## config.mk

```make
export PLATFORM = asap7
export DESIGN_NAME = dm_arbiter
export DESIGN_NICKNAME = d
export VERILOG_FILES = /design/src/rtl/dm_arbiter_pkg.sv /design/src/rtl/dm_arb_pick.sv /design/src/rtl/dm_arbiter.sv
export SDC_FILE = /design/constraint.sdc
export NUM_CORES = 1
export LEC_CHECK = 0
export BUFFER_PORTS_ARGS = -buffer_cell BUFx2_ASAP7_75t_R
export CORE_ASPECT_RATIO = 1.75
export CORE_MARGIN = 2
export CORE_UTILIZATION = 44
export CORNER = TC
export CTS_CLUSTER_DIAMETER = 25
export DETAILED_ROUTE_END_ITERATION = 10
export PLACE_DENSITY = 0.81
export SYNTH_ARGS = -nofsm -noshare
export SYNTH_HDL_FRONTEND = slang
export SYNTH_HIERARCHICAL = 1
export SYNTH_MINIMUM_KEEP_SIZE = 0
export SYNTH_SLANG_ARGS = --single-unit
```

## constraint.sdc

```tcl
# times in ps, capacitances in fF
create_clock -name clk -period 546 [get_ports clk]
set_input_delay 81.9 -clock clk [delete_from_list [all_inputs] [get_ports clk]]
set_output_delay 81.9 -clock clk [all_outputs]
set_load 1 [all_outputs]
```

## src/rtl/dm_arbiter_pkg.sv

```systemverilog
// Shared types and helpers for the data-memory arbiter.
// Holds the FSM state encoding, the port identifiers and the address range check.
package dm_arbiter_pkg;

    // Arbiter sequencing states
    typedef enum logic [1:0] {
        ARB_IDLE  = 2'd0,
        ARB_ISSUE = 2'd1,
        ARB_WAIT  = 2'd2,
        ARB_DONE  = 2'd3
    } arb_state_t;

    // Port identifiers used for grant bookkeeping
    localparam logic ARB_P0 = 1'b0;
    localparam logic ARB_P1 = 1'b1;

    // The latency counter only needs to hold values up to 7
    localparam int CNT_W = 3;

    // A byte address is in range when every bit above the word index is zero.
    // The whole address is masked so the two byte-offset bits are simply ignored.
    function automatic logic addr_in_range(input logic [31:0] addr, input int addr_w);
        logic [31:0] high_mask;
        high_mask = 32'hFFFF_FFFF << (addr_w + 2);
        return (addr & high_mask) == 32'd0;
    endfunction

endpackage

```

## src/rtl/dm_arb_pick.sv

```systemverilog
// Combinational round-robin picker for the two data-memory requesters.
// On a tie the port that did not win the previous grant is chosen.
module dm_arb_pick
    import dm_arbiter_pkg::*;
(
    input  logic req0,
    input  logic req1,
    input  logic last_gnt,
    output logic valid,
    output logic gnt_id
);

    // Choose a winner: single requester wins outright, a tie goes to the other port than last time
    always_comb begin
        valid  = req0 | req1;
        gnt_id = ARB_P0;
        if (req0 && req1) begin
            gnt_id = ~last_gnt;
        end else if (req1) begin
            gnt_id = ARB_P1;
        end
    end

endmodule

```

## src/rtl/dm_arbiter.sv

```systemverilog
// Sequencing arbiter sharing one fixed-latency single-port data memory between
// the CPU memory stage (port 0) and a secondary master (port 1).
// One access at a time: grant, issue, wait MEM_LAT cycles, report done.
module dm_arbiter
    import dm_arbiter_pkg::*;
#(
    parameter int ADDR_W  = 12,
    parameter int MEM_LAT = 1
) (
    input  logic              clk,
    input  logic              reset,

    input  logic              m0_req,
    input  logic              m0_we,
    input  logic [31:0]       m0_addr,
    input  logic [3:0]        m0_byteen,
    input  logic [31:0]       m0_wdata,
    output logic              m0_done,
    output logic              m0_err,
    output logic [31:0]       m0_rdata,

    input  logic              m1_req,
    input  logic              m1_we,
    input  logic [31:0]       m1_addr,
    input  logic [3:0]        m1_byteen,
    input  logic [31:0]       m1_wdata,
    output logic              m1_done,
    output logic              m1_err,
    output logic [31:0]       m1_rdata,

    output logic              mem_en,
    output logic              mem_we,
    output logic [ADDR_W-1:0] mem_addr,
    output logic [3:0]        mem_byteen,
    output logic [31:0]       mem_wdata,
    input  logic [31:0]       mem_rdata,

    output logic              busy
);

    // Latency load value and decrement step sized to the counter
    localparam logic [CNT_W-1:0] CNT_LAT = CNT_W'(MEM_LAT);
    localparam logic [CNT_W-1:0] CNT_ONE = CNT_W'(1);

    arb_state_t        state_q,    state_d;
    logic [CNT_W-1:0]  cnt_q,      cnt_d;
    logic              last_gnt_q, last_gnt_d;
    logic              gnt_id_q,   gnt_id_d;
    logic              err_q,      err_d;
    logic              we_q,       we_d;
    logic [ADDR_W-1:0] addr_q,     addr_d;
    logic [3:0]        byteen_q,   byteen_d;
    logic [31:0]       wdata_q,    wdata_d;
    logic [31:0]       rdata_q,    rdata_d;

    logic              pick_valid;
    logic              pick_id;
    logic              sel_we;
    logic [31:0]       sel_addr;
    logic [3:0]        sel_byteen;
    logic [31:0]       sel_wdata;

    dm_arb_pick u_pick (
        .req0     (m0_req),
        .req1     (m1_req),
        .last_gnt (last_gnt_q),
        .valid    (pick_valid),
        .gnt_id   (pick_id)
    );

    // Route the picked port's access fields toward the grant latch
    always_comb begin
        sel_we     = m0_we;
        sel_addr   = m0_addr;
        sel_byteen = m0_byteen;
        sel_wdata  = m0_wdata;
        if (pick_id == ARB_P1) begin
            sel_we     = m1_we;
            sel_addr   = m1_addr;
            sel_byteen = m1_byteen;
            sel_wdata  = m1_wdata;
        end
    end

    // Next-state logic: grant and range check in IDLE, one issue cycle, latency countdown, done
    always_comb begin
        state_d    = state_q;
        cnt_d      = cnt_q;
        last_gnt_d = last_gnt_q;
        gnt_id_d   = gnt_id_q;
        err_d      = err_q;
        we_d       = we_q;
        addr_d     = addr_q;
        byteen_d   = byteen_q;
        wdata_d    = wdata_q;
        rdata_d    = rdata_q;

        case (state_q)
            ARB_IDLE: begin
                if (pick_valid) begin
                    gnt_id_d   = pick_id;
                    last_gnt_d = pick_id;
                    we_d       = sel_we;
                    addr_d     = sel_addr[ADDR_W+1:2];
                    byteen_d   = sel_byteen;
                    wdata_d    = sel_wdata;
                    rdata_d    = '0;
                    if (addr_in_range(sel_addr, ADDR_W)) begin
                        err_d   = 1'b0;
                        state_d = ARB_ISSUE;
                    end else begin
                        // Out-of-range accesses never touch the memory
                        err_d   = 1'b1;
                        state_d = ARB_DONE;
                    end
                end
            end

            ARB_ISSUE: begin
                cnt_d   = CNT_LAT;
                state_d = ARB_WAIT;
            end

            ARB_WAIT: begin
                cnt_d = cnt_q - CNT_ONE;
                if (cnt_q == CNT_ONE) begin
                    // Captured for writes too; the requester just ignores it
                    rdata_d = mem_rdata;
                    state_d = ARB_DONE;
                end
            end

            ARB_DONE: begin
                state_d = ARB_IDLE;
            end

            default: begin
                state_d = ARB_IDLE;
            end
        endcase
    end

    // State and latch registers; reset abandons any access in flight and favours port 0 next
    always_ff @(posedge clk or posedge reset) begin
        if (reset) begin
            state_q    <= ARB_IDLE;
            cnt_q      <= '0;
            last_gnt_q <= ARB_P1;
            gnt_id_q   <= ARB_P0;
            err_q      <= 1'b0;
            we_q       <= 1'b0;
            addr_q     <= '0;
            byteen_q   <= '0;
            wdata_q    <= '0;
            rdata_q    <= '0;
        end else begin
            state_q    <= state_d;
            cnt_q      <= cnt_d;
            last_gnt_q <= last_gnt_d;
            gnt_id_q   <= gnt_id_d;
            err_q      <= err_d;
            we_q       <= we_d;
            addr_q     <= addr_d;
            byteen_q   <= byteen_d;
            wdata_q    <= wdata_d;
            rdata_q    <= rdata_d;
        end
    end

    // Output decode: memory strobes only in ISSUE, completion only to the granted port
    always_comb begin
        mem_en     = (state_q == ARB_ISSUE);
        mem_we     = mem_en & we_q;
        mem_addr   = addr_q;
        mem_byteen = byteen_q;
        mem_wdata  = wdata_q;
        busy       = (state_q != ARB_IDLE);
        m0_done    = (state_q == ARB_DONE) && (gnt_id_q == ARB_P0);
        m1_done    = (state_q == ARB_DONE) && (gnt_id_q == ARB_P1);
        m0_err     = m0_done & err_q;
        m1_err     = m1_done & err_q;
        m0_rdata   = (gnt_id_q == ARB_P0) ? rdata_q : '0;
        m1_rdata   = (gnt_id_q == ARB_P1) ? rdata_q : '0;
    end

endmodule

```

==> impl_metrics.toml, run 1 <==
[place]
dp.cells = 1066
gp_congestion = 0.5600
portBuffers = 288
dp_hpwl_mm = 1.774

[floorplanning]
die_w_microns = 13.98
io_pins = 293
rows = 64
core-area_sq_um = 170.8
die_y_microns = 21.46
initial_core_util_pct = 44.90
die_area_sq_um = 300.0

[cts]
clkLatencyLatePin_ps = 66
hold_buffers = 0
numClockSinks = 89
cts_max_level = 3
tritoncts = "done"
cts_setup_buffers = 0
path_clk_slew_ps = 26
ctsRootBufferMaster = "BUFx4"
cts_buffer_depth = 2
cts_buffers = 9
cts-resized-gates = 0

[global_routing]
grt_util_all_layers_pct = 8.395
grt_pass1_wl_mm = 3.196
grt.overflow.total = 0
grt_pass1_vias = 5922
grt_max_degree = 100

[critical_path]
startpoint_type = "register"
path_class = "register to output pin"
reg2reg_slack_ps = 202
critPathArrivalTime_ps = 289
cp_max_fo = 40
critical_path.reg2reg.startpoint = "last_gnt_q$_DFFE_PP1P_"
crit_start = "gnt_id_q$_DFFE_PP0P_"
crit_path_end = "m1_err"
r2r_cells = 6
cp.required_ps = 464
critPathCaptureType = "output pin"
rr_endpoint = "err_q$_DFFE_PP0P_"

[final_layout]
regArea_sq_um = 33.74
multi_input_area_sq_um = 32.95
antennaDiodeCount = 0
final_core_util_pct = 61.21
synthToLayoutAreaGrowth_pct = 36.32
nets = 1123
final_cells = 1082
fillers = 931
drive_above_1_share_pct = 46.23

[synthesis]
yosys_warnings = 33
ys_seq_area_share_pct = 44.00
synth_area_sq_um = 76.68
synth-seq-cells = 89
syn_inst = 596
syn_avg_cell_area_sq_um = 0.1287
post_synth_num_cell_types = 24

[timing]
hold_violations = 0
max_freq_mhz = 2700
post-route-period-util_pct = 67.84
fin_worst_skew_ps = 5.058
rsz0062_at_grt = "no"
setup_viol_count_final = 0
fin_tns_setup_ps = 0
fin_crit_ps = 370.4
report.final.slew_viol_count = 0
tightest_slew_ps = 273.4
slew_headroom_pct = 14.57

[job]
maxCapViolCount = 0

[power_and_ir_drop]
power_leakage_uw = 0.07514
power_density_nw_per_um2 = 11410
vdd.ir_drop.worst_mv = 3.723
power_uw = 1193

[outcome]
status = "finished, final reports clean"

[min_path]
hp-class = "input port to register"

[drt]
firstDrtPassIters = 4
wire_per_inst_microns = 1.968
route.detailed.drc = 0
routed_wl_mm = 2.129
ant_nets = 0
drt-vias-per-instance = 5.833
vias = 6311
drt_iter0_markers = 128
[per-layer routing]
layer / routed length (microns) / up-vias / GRT usage (%)
M1: - / 2483 / -
M2: 664 / 3232 / 14.85
M3: 921 / 452 / 15.64
M4: 313 / 144 / 5.259
M5: 229 / 0 / 5.908
M6: 0 / 0 / 0
M7: 0 / - / 0
[stage by stage]
| stage | hold slack [ps] | instance area (sq um) | setup slack [ps] |
|---|---|---|---|
| floorplan | 56.03 | 80.53 | 124.4 |
| finish | 36.04 | 104.5 | 175.6 |
| global route | 30.70 | 104.5 | 161.2 |
| detailed placement | 57.79 | 102.5 | 219.7 |
| CTS | 33.11 | 104.5 | 176.5 |
| global placement | 57.42 | 102.5 | 221.6 |
[worst min-delay path by stage]
stage / startpoint / end / slack, ps / depth (start not counted)
after floorplan: mem_addr[0]$_DFFE_PP0P_ / mem_addr[0]$_DFFE_PP0P_ / 56 / 1
after global placement: mem_byteen[2]$_DFFE_PP0P_ / mem_byteen[2]$_DFFE_PP0P_ / 57 / 1
after detailed placement: mem_wdata[27]$_DFFE_PP0P_ / mem_wdata[27]$_DFFE_PP0P_ / 58 / 1
after CTS: mem_rdata[11] / rdata_q[11]$_DFFE_PP0P_ / 33 / 2
after global routing: mem_rdata[30] / rdata_q[30]$_DFFE_PP0P_ / 31 / 2
final: mem_rdata[20] / rdata_q[20]$_DFFE_PP0P_ / 36 / 2
[flip-flops by register name (all words and copies together) (netlist names)]
name and count:
we_q 1, err_q 1, mem_wdata 32, mem_addr 12
mem_byteen 4, last_gnt_q 1, rdata_q 32, gnt_id_q 1
cnt_q 3, state_q 2
[cell usage in the layout, fill, tap and decap left out]
| cell | count |
|---|---|
| BUFx2 | 288 |
| INVx1 | 139 |
| DFFASRHQNx1 | 89 |
| TIEHIx1 | 89 |
| NAND2x1 | 52 |
| AOI21x1 | 52 |
| OA211x2 | 49 |
| AND2x2 | 37 |
| NOR2x1 | 35 |
| OA21x2 | 33 |
| OAI21x1 | 32 |
| OR4x1 | 10 |
| BUFx4 | 9 |
| AO21x1 | 5 |
| BUFx3 | 5 |
| OR2x2 | 4 |
| AND3x1 | 4 |
| BUFx10 | 4 |
| OR3x1 | 3 |
| BUFx6f | 3 |
| INVx2 | 2 |
| OA22x2 | 2 |
| AO32x1 | 2 |
| INVx3 | 2 |
| OR5x1 | 1 |
| XNOR2x2 | 1 |
| INVx4 | 1 |
| BUFx8 | 1 |
[Yosys cell counts]
| master | n | share of area, % |
|---|---|---|
| INVx1 | 140 | 8.0 |
| DFFASRHQNx1 | 89 | 44 |
| AOI21x1 | 52 | 7.9 |
| NAND2x1 | 52 | 5.9 |
| OA211x2 | 49 | 7.5 |
| AND2x2 | 37 | 4.2 |
| NOR2x1 | 35 | 4.0 |
| OA21x2 | 33 | 4.4 |
| OAI21x1 | 32 | 4.9 |
| BUFx2 | 30 | 2.9 |
| OR4x1 | 10 | 1.3 |
| BUFx3 | 8 | 0.91 |
| AO21x1 | 5 | 0.57 |
| AND3x1 | 4 | 0.46 |
| OR2x2 | 4 | 0.46 |
| OR3x1 | 3 | 0.34 |
| AO32x1 | 2 | 0.30 |
| BUFx12f | 2 | 0.68 |
| BUFx6f | 2 | 0.38 |
| INVx2 | 2 | 0.15 |
| OA22x2 | 2 | 0.38 |
| OR5x1 | 1 | 0.15 |
| TIEHIx1 | 1 | 0.057 |
| XNOR2x2 | 1 | 0.21 |
[power by group]
group | switching, uW | leakage, uW | internal (uW)
sequential | 92.9 | 0.0162 | 341
clock | 64.9 | 0.00272 | 67.9
combinational | 300 | 0.0562 | 326
[logic make-up after synthesis]
| family | Yosys count | share of synthesized area [%] |
|---|---|---|
| XOR/XNOR | 1 | 0.2092 |
| buffers and inverters | 184 | 12.97 |
| AND/OR/NAND/NOR | 146 | 16.89 |
| flip-flops | 89 | 44.00 |
| other | 1 | 0.05705 |
| AO/OA/AOI/OAI | 175 | 25.88 |
[final cells by class]
type	count	share of cell area, %
well taps	128	3.571
flip-flops and latches	89	32.28
multi-input cells	322	31.52
inverters	142	5.998
tie cells	89	3.724
repair buffers	296	20.92
clock inverters	2	0.1534
clock buffers	14	1.827
[worst max-delay path: stages (launching register included)]
cell and delay (ps):
DFFASRHQNx1 64, BUFx3 50, OR3x1 48, OR2x2 25
INVx1 8, BUFx2 19
Power figures use the tool's default switching activity.
==> run 2: changes to the inputs <==
==> constraint.sdc (replaced) <==
# times in ps, capacitances in fF
create_clock -name clk -period 370 [get_ports clk]
set_input_delay 55.5 -clock clk [delete_from_list [all_inputs] [get_ports clk]]
set_output_delay 55.5 -clock clk [all_outputs]
set_load 1 [all_outputs]
==> run 2 against run 1 <==
  * Utilization grew 0.20 points
  * Clock power grew 38%
  * Sequential power up 48%
  * Largest power group unchanged
  * Via count shrank 1.7%
  * Setup slack lost 140 ps
  * Highest routed layer unchanged
  * Largest cell class unchanged
==> impl_metrics.toml, run 2 (same netlist as run 1, synthesis figures left out) <==
[global_routing]
grt_max_degree = 98
top_usage_layer = "M3"
grt_use_m4_pct = 4.773
grt.overflow.total = 0
use_m2_pct = 14.45
grt_pass1_wl_mm = 3.115
grt_use_m3_pct = 15.64
grt_pass1_vias = 5854
grt_util_all_layers_pct = 8.165

[job]
maxCapViolCount = 0

[cts]
cts_buffers = 9
cts-resized-gates = 0
path_clk_slew_ps = 26
hold_buffers = 0
tritoncts = "done"
clkLatencyLatePin_ps = 65
ctsRootBufferMaster = "BUFx4"
numClockSinks = 89
cts_max_level = 3
cts_buffer_depth = 2
cts_setup_buffers = 0

[outcome]
status = "finished, final reports clean"

[critical_path]
cpMaxStageDelayCell = "DFFASRHQNx1"
critPathCaptureType = "output pin"
startpoint_type = "register"
path_buf_inv = 2
worstPathCellList = "BUFx6f > AND2x2 > BUFx2"
cp.required_ps = 315
max_stage_delay_ps = 81
cp_top_family = "flip-flops"
cp_max_fo = 64
critPathArrivalTime_ps = 274
path_class = "register to output pin"

[timing]
slew_headroom_pct = 37.13
finalWorstSetupSlack_ps = 40.51
fin_tns_setup_ps = 0
hold_violations = 0
fin_crit_ps = 329.5
rsz0062_at_grt = "no"
max_freq_mhz = 3035
post-route-period-util_pct = 89.05
setup_viol_count_final = 0
fin_worst_skew_ps = 4.155
report.final.slew_viol_count = 0
tightest_slew_ps = 201.2

[place]
portBuffers = 288
dp_hpwl_mm = 1.769
gp_congestion = 0.5796
placed_area_sq_um = 102.9
pre_cts_ws_ps = 79.38

[final_layout]
nets = 1124
antennaDiodeCount = 0
final_cell_mix = "BUFx2 (288), INVx1 (139), DFFASRHQNx1 (89), TIEHIx1 (89)"
final_core_util_pct = 61.42
post-route-cell-area_sq_um = 104.9
synthToLayoutAreaGrowth_pct = 36.78
drive_above_1_share_pct = 46.28
final_common_cell = "BUFx2"

[drt]
route.detailed.drc = 0
wire_per_inst_microns = 1.909
drt_iter0_markers = 158
routed_wl_mm = 2.067
firstDrtPassIters = 4
m4WireLength_microns = 265
vias = 6201
drt-vias-per-instance = 5.726
ant_nets = 0
wl_m2_microns = 665
route.m3.wl_microns = 920

[floorplanning]
initial_core_util_pct = 44.90
core-area_sq_um = 170.8
rows = 64
die_w_microns = 13.98
io_pins = 293
die_area_sq_um = 300.0
die_y_microns = 21.46

[min_path]
hp-class = "input port to asynchronous set/reset pin"

[power_and_ir_drop]
power_uw = 1748
power_density_nw_per_um2 = 16660
vdd.ir_drop.worst_mv = 6.151
power_leakage_uw = 0.07585
## run 2: worst register-to-register path: stages, from the launching register on
cell and delay, ps:
DFFASRHQNx1 95, INVx2 20, OR5x1 52, BUFx6f 49, OAI21x1 42, OA21x2 25
## run 2: final cells by class
cell class | count | area [sq um]
fill | 928 | 65.89
sequential | 89 | 33.74
multi-input combinational | 322 | 32.95
timing repair buffer | 297 | 22.37
inverter | 142 | 6.269
tie | 89 | 3.893
tap | 128 | 3.732
clock buffer | 13 | 1.706
clock inverter | 3 | 0.2187
## run 2: final timing paths
| path | start | end | slack [ps] | depth (start not counted) |
|---|---|---|---|---|
| worst max register to register | state_q[0]$_DFFE_PP0P_ | rdata_q[26]$_DFFE_PP0P_ | 69 | 5 |
| min in group clk | mem_rdata[25] | rdata_q[25]$_DFFE_PP0P_ | 10 | 2 |
| worst min-delay path | reset | mem_wdata[23]$_DFFE_PP0P_ | 9 | 2 |
| worst max-delay path | gnt_id_q$_DFFE_PP0P_ | m0_rdata[7] | 41 | 3 |
| worst min register to register | mem_addr[9]$_DFFE_PP0P_ | mem_addr[9]$_DFFE_PP0P_ | 57 | 1 |
| max in group asynchronous | reset | mem_wdata[14]$_DFFE_PP0P_ | 244 | 3 |
## run 2: power by group
part / switching, uW / internal, uW
sequential: 139 / 504
combinational: 439 / 482
clock: 93.4 / 89.9
## run 2: through the flow
| stage | hold WS, ps | cells |
|---|---|---|
| 2_1_floorplan | 56.03 | 684 |
| 3_3_place_gp | 57.27 | 1067 |
| 3_5_place_dp | 58.09 | 1067 |
| 4_1_cts | 6.226 | 1083 |
| 5_1_grt | 3.747 | 1083 |
| 6_report | 8.637 | 1083 |
## run 2: per-layer routing
| layer | share of wire (%) | vias up |
|---|---|---|
| M3 | 45 | 398 |
| M5 | 10 | 0 |
| M6 | 0 | 0 |
| M1 | - | 2485 |
| M4 | 13 | 154 |
| M7 | 0 | - |
| M2 | 32 | 3164 |
==> run 3: changes to the inputs <==
--- a/config.mk
+++ b/config.mk
@@ -7,7 +7,6 @@
 export LEC_CHECK = 0
 export BUFFER_PORTS_ARGS = -buffer_cell BUFx2_ASAP7_75t_R
 export CORE_ASPECT_RATIO = 1.75
-export CORE_MARGIN = 2
 export CORE_UTILIZATION = 44
 export CORNER = TC
 export CTS_CLUSTER_DIAMETER = 25
==> run 3 against run 2 <==
  * First-iteration DRC count fell by 41%
  * Maximum frequency is 1.4% higher
  * Setup slack improved by 4.4 ps
  * Hold slack improved by 1.3 ps
  * Via count rose by 1.2%
  * Largest power group unchanged
  * Highest routed layer unchanged
==> impl_metrics.toml, run 3 (same netlist as run 1, synthesis figures left out) <==
[outcome]
status = "finished, final reports clean"

[timing]
tightest_slew_ps = 184.7
max_freq_mhz = 3076
fin_crit_ps = 325.1
fin_worst_skew_ps = 4.757
rsz0062_at_grt = "no"
post-route-period-util_pct = 87.86
hold_violations = 0
slew_headroom_pct = 42.28
setup_viol_count_final = 0
fin_tns_setup_ps = 0
report.final.slew_viol_count = 0

[final_layout]
regArea_sq_um = 33.74
fillers = 931
antennaDiodeCount = 0
drive_above_1_share_pct = 46.34
final_cell_mix = "BUFx2 (293), INVx1 (139), DFFASRHQNx1 (89), TIEHIx1 (89)"
nets = 1126
final_common_cell = "BUFx2"
synthToLayoutAreaGrowth_pct = 36.17
multi_input_area_sq_um = 32.95

[critical_path]
worstPathCellList = "BUFx6f > AND2x2 > BUFx2"
cp_max_fo = 66
critPathCaptureType = "output pin"
startpoint_type = "register"
path_class = "register to output pin"
cp.required_ps = 315
cpMaxStageDelayCell = "DFFASRHQNx1"
critPathArrivalTime_ps = 270
max_stage_delay_ps = 77

[drt]
firstDrtPassIters = 3
route.detailed.drc = 0
wl_m2_microns = 564
vias = 6275
routed_wl_mm = 1.828
ant_nets = 0
highest_layer = "M5"
drt-vias-per-instance = 5.789
wire_per_inst_microns = 1.686
drt_iter0_markers = 94
m4WireLength_microns = 192
route.m3.wl_microns = 870

[cts]
numClockSinks = 89
ctsRootBufferMaster = "BUFx4"
path_clk_slew_ps = 25
hold_buffers = 0
clkLatencyLatePin_ps = 65
cts-resized-gates = 0
cts_setup_buffers = 0
cts_buffers = 9
cts_max_level = 3
cts_buffer_depth = 2
tritoncts = "done"

[floorplanning]
core-area_sq_um = 171.7
die_area_sq_um = 233.1
initial_core_util_pct = 44.66
io_pins = 293
die_w_microns = 11.98
die_y_microns = 19.46
rows = 64

[place]
gp_congestion = 0.5769
portBuffers = 288
dp_hpwl_mm = 1.490

[global_routing]
grt_pass1_vias = 6038
grt_util_all_layers_pct = 9.670
grt.overflow.total = 0
grt_max_degree = 84
grt_pass1_wl_mm = 2.932

[min_path]
hp-class = "input port to register"

[power_and_ir_drop]
power_leakage_uw = 0.07498
power_density_nw_per_um2 = 16370
vdd.ir_drop.worst_mv = 5.680
power_uw = 1709

[job]
maxCapViolCount = 0
run 3: path summary, 6_finish.rpt:
check | slack (ps) | to | depth (start not counted) | from
min in group asynchronous | 10 | mem_wdata[17]$_DFFE_PP0P_ | 2 | reset
setup reg to reg | 73 | rdata_q[24]$_DFFE_PP0P_ | 5 | state_q[0]$_DFFE_PP0P_
hold reg to reg | 57 | mem_wdata[18]$_DFFE_PP0P_ | 1 | mem_wdata[18]$_DFFE_PP0P_
hold / removal | 10 | rdata_q[19]$_DFFE_PP0P_ | 2 | mem_rdata[19]
max in group asynchronous | 228 | rdata_q[29]$_DFFE_PP0P_ | 3 | reset
setup / recovery | 45 | m0_rdata[24] | 3 | gnt_id_q$_DFFE_PP0P_
run 3: critical path: cells and delay by family, from the launching register on:
| family | cells | cell delay, ps |
|---|---|---|
| simple gates | 1 | 42 |
| flops | 1 | 77 |
| buf+inv | 2 | 67 |
run 3: metal layers:
metal  track usage, %  up-vias
M1                  -     2488
M2              18.35     3204
M4              4.276      162
M5              6.588        0
M6                  0        0
M7                  0        -
M3              18.61      421
run 3: through the flow:
step	utilization (%)	setup WS [ps]	cells	instance area (sq um)	hold slack, ps
floorplan	-	124.9	684	80.54	56.03
global placement	59.96	90.35	1069	102.9	57.14
detailed placement	59.96	88.50	1069	102.9	57.85
CTS	60.81	47.85	1084	104.4	8.359
global route	60.81	34.13	1084	104.4	4.867
finish	60.81	44.91	1084	104.4	9.961
run 3: where the power goes:
group          internal, uW  switching, uW
logic                   480            433
registers               504            139
clock network          66.0           86.5
run 3: cell type report:
type,instances,share of cell area [%]
Clock buffer,15,1.396
Inverter,142,6.005
Multi-Input combinational cell,322,31.56
Sequential cell,89,32.31
Tap cell,128,3.575
Tie cell,89,3.729
Timing Repair Buffer,299,21.42
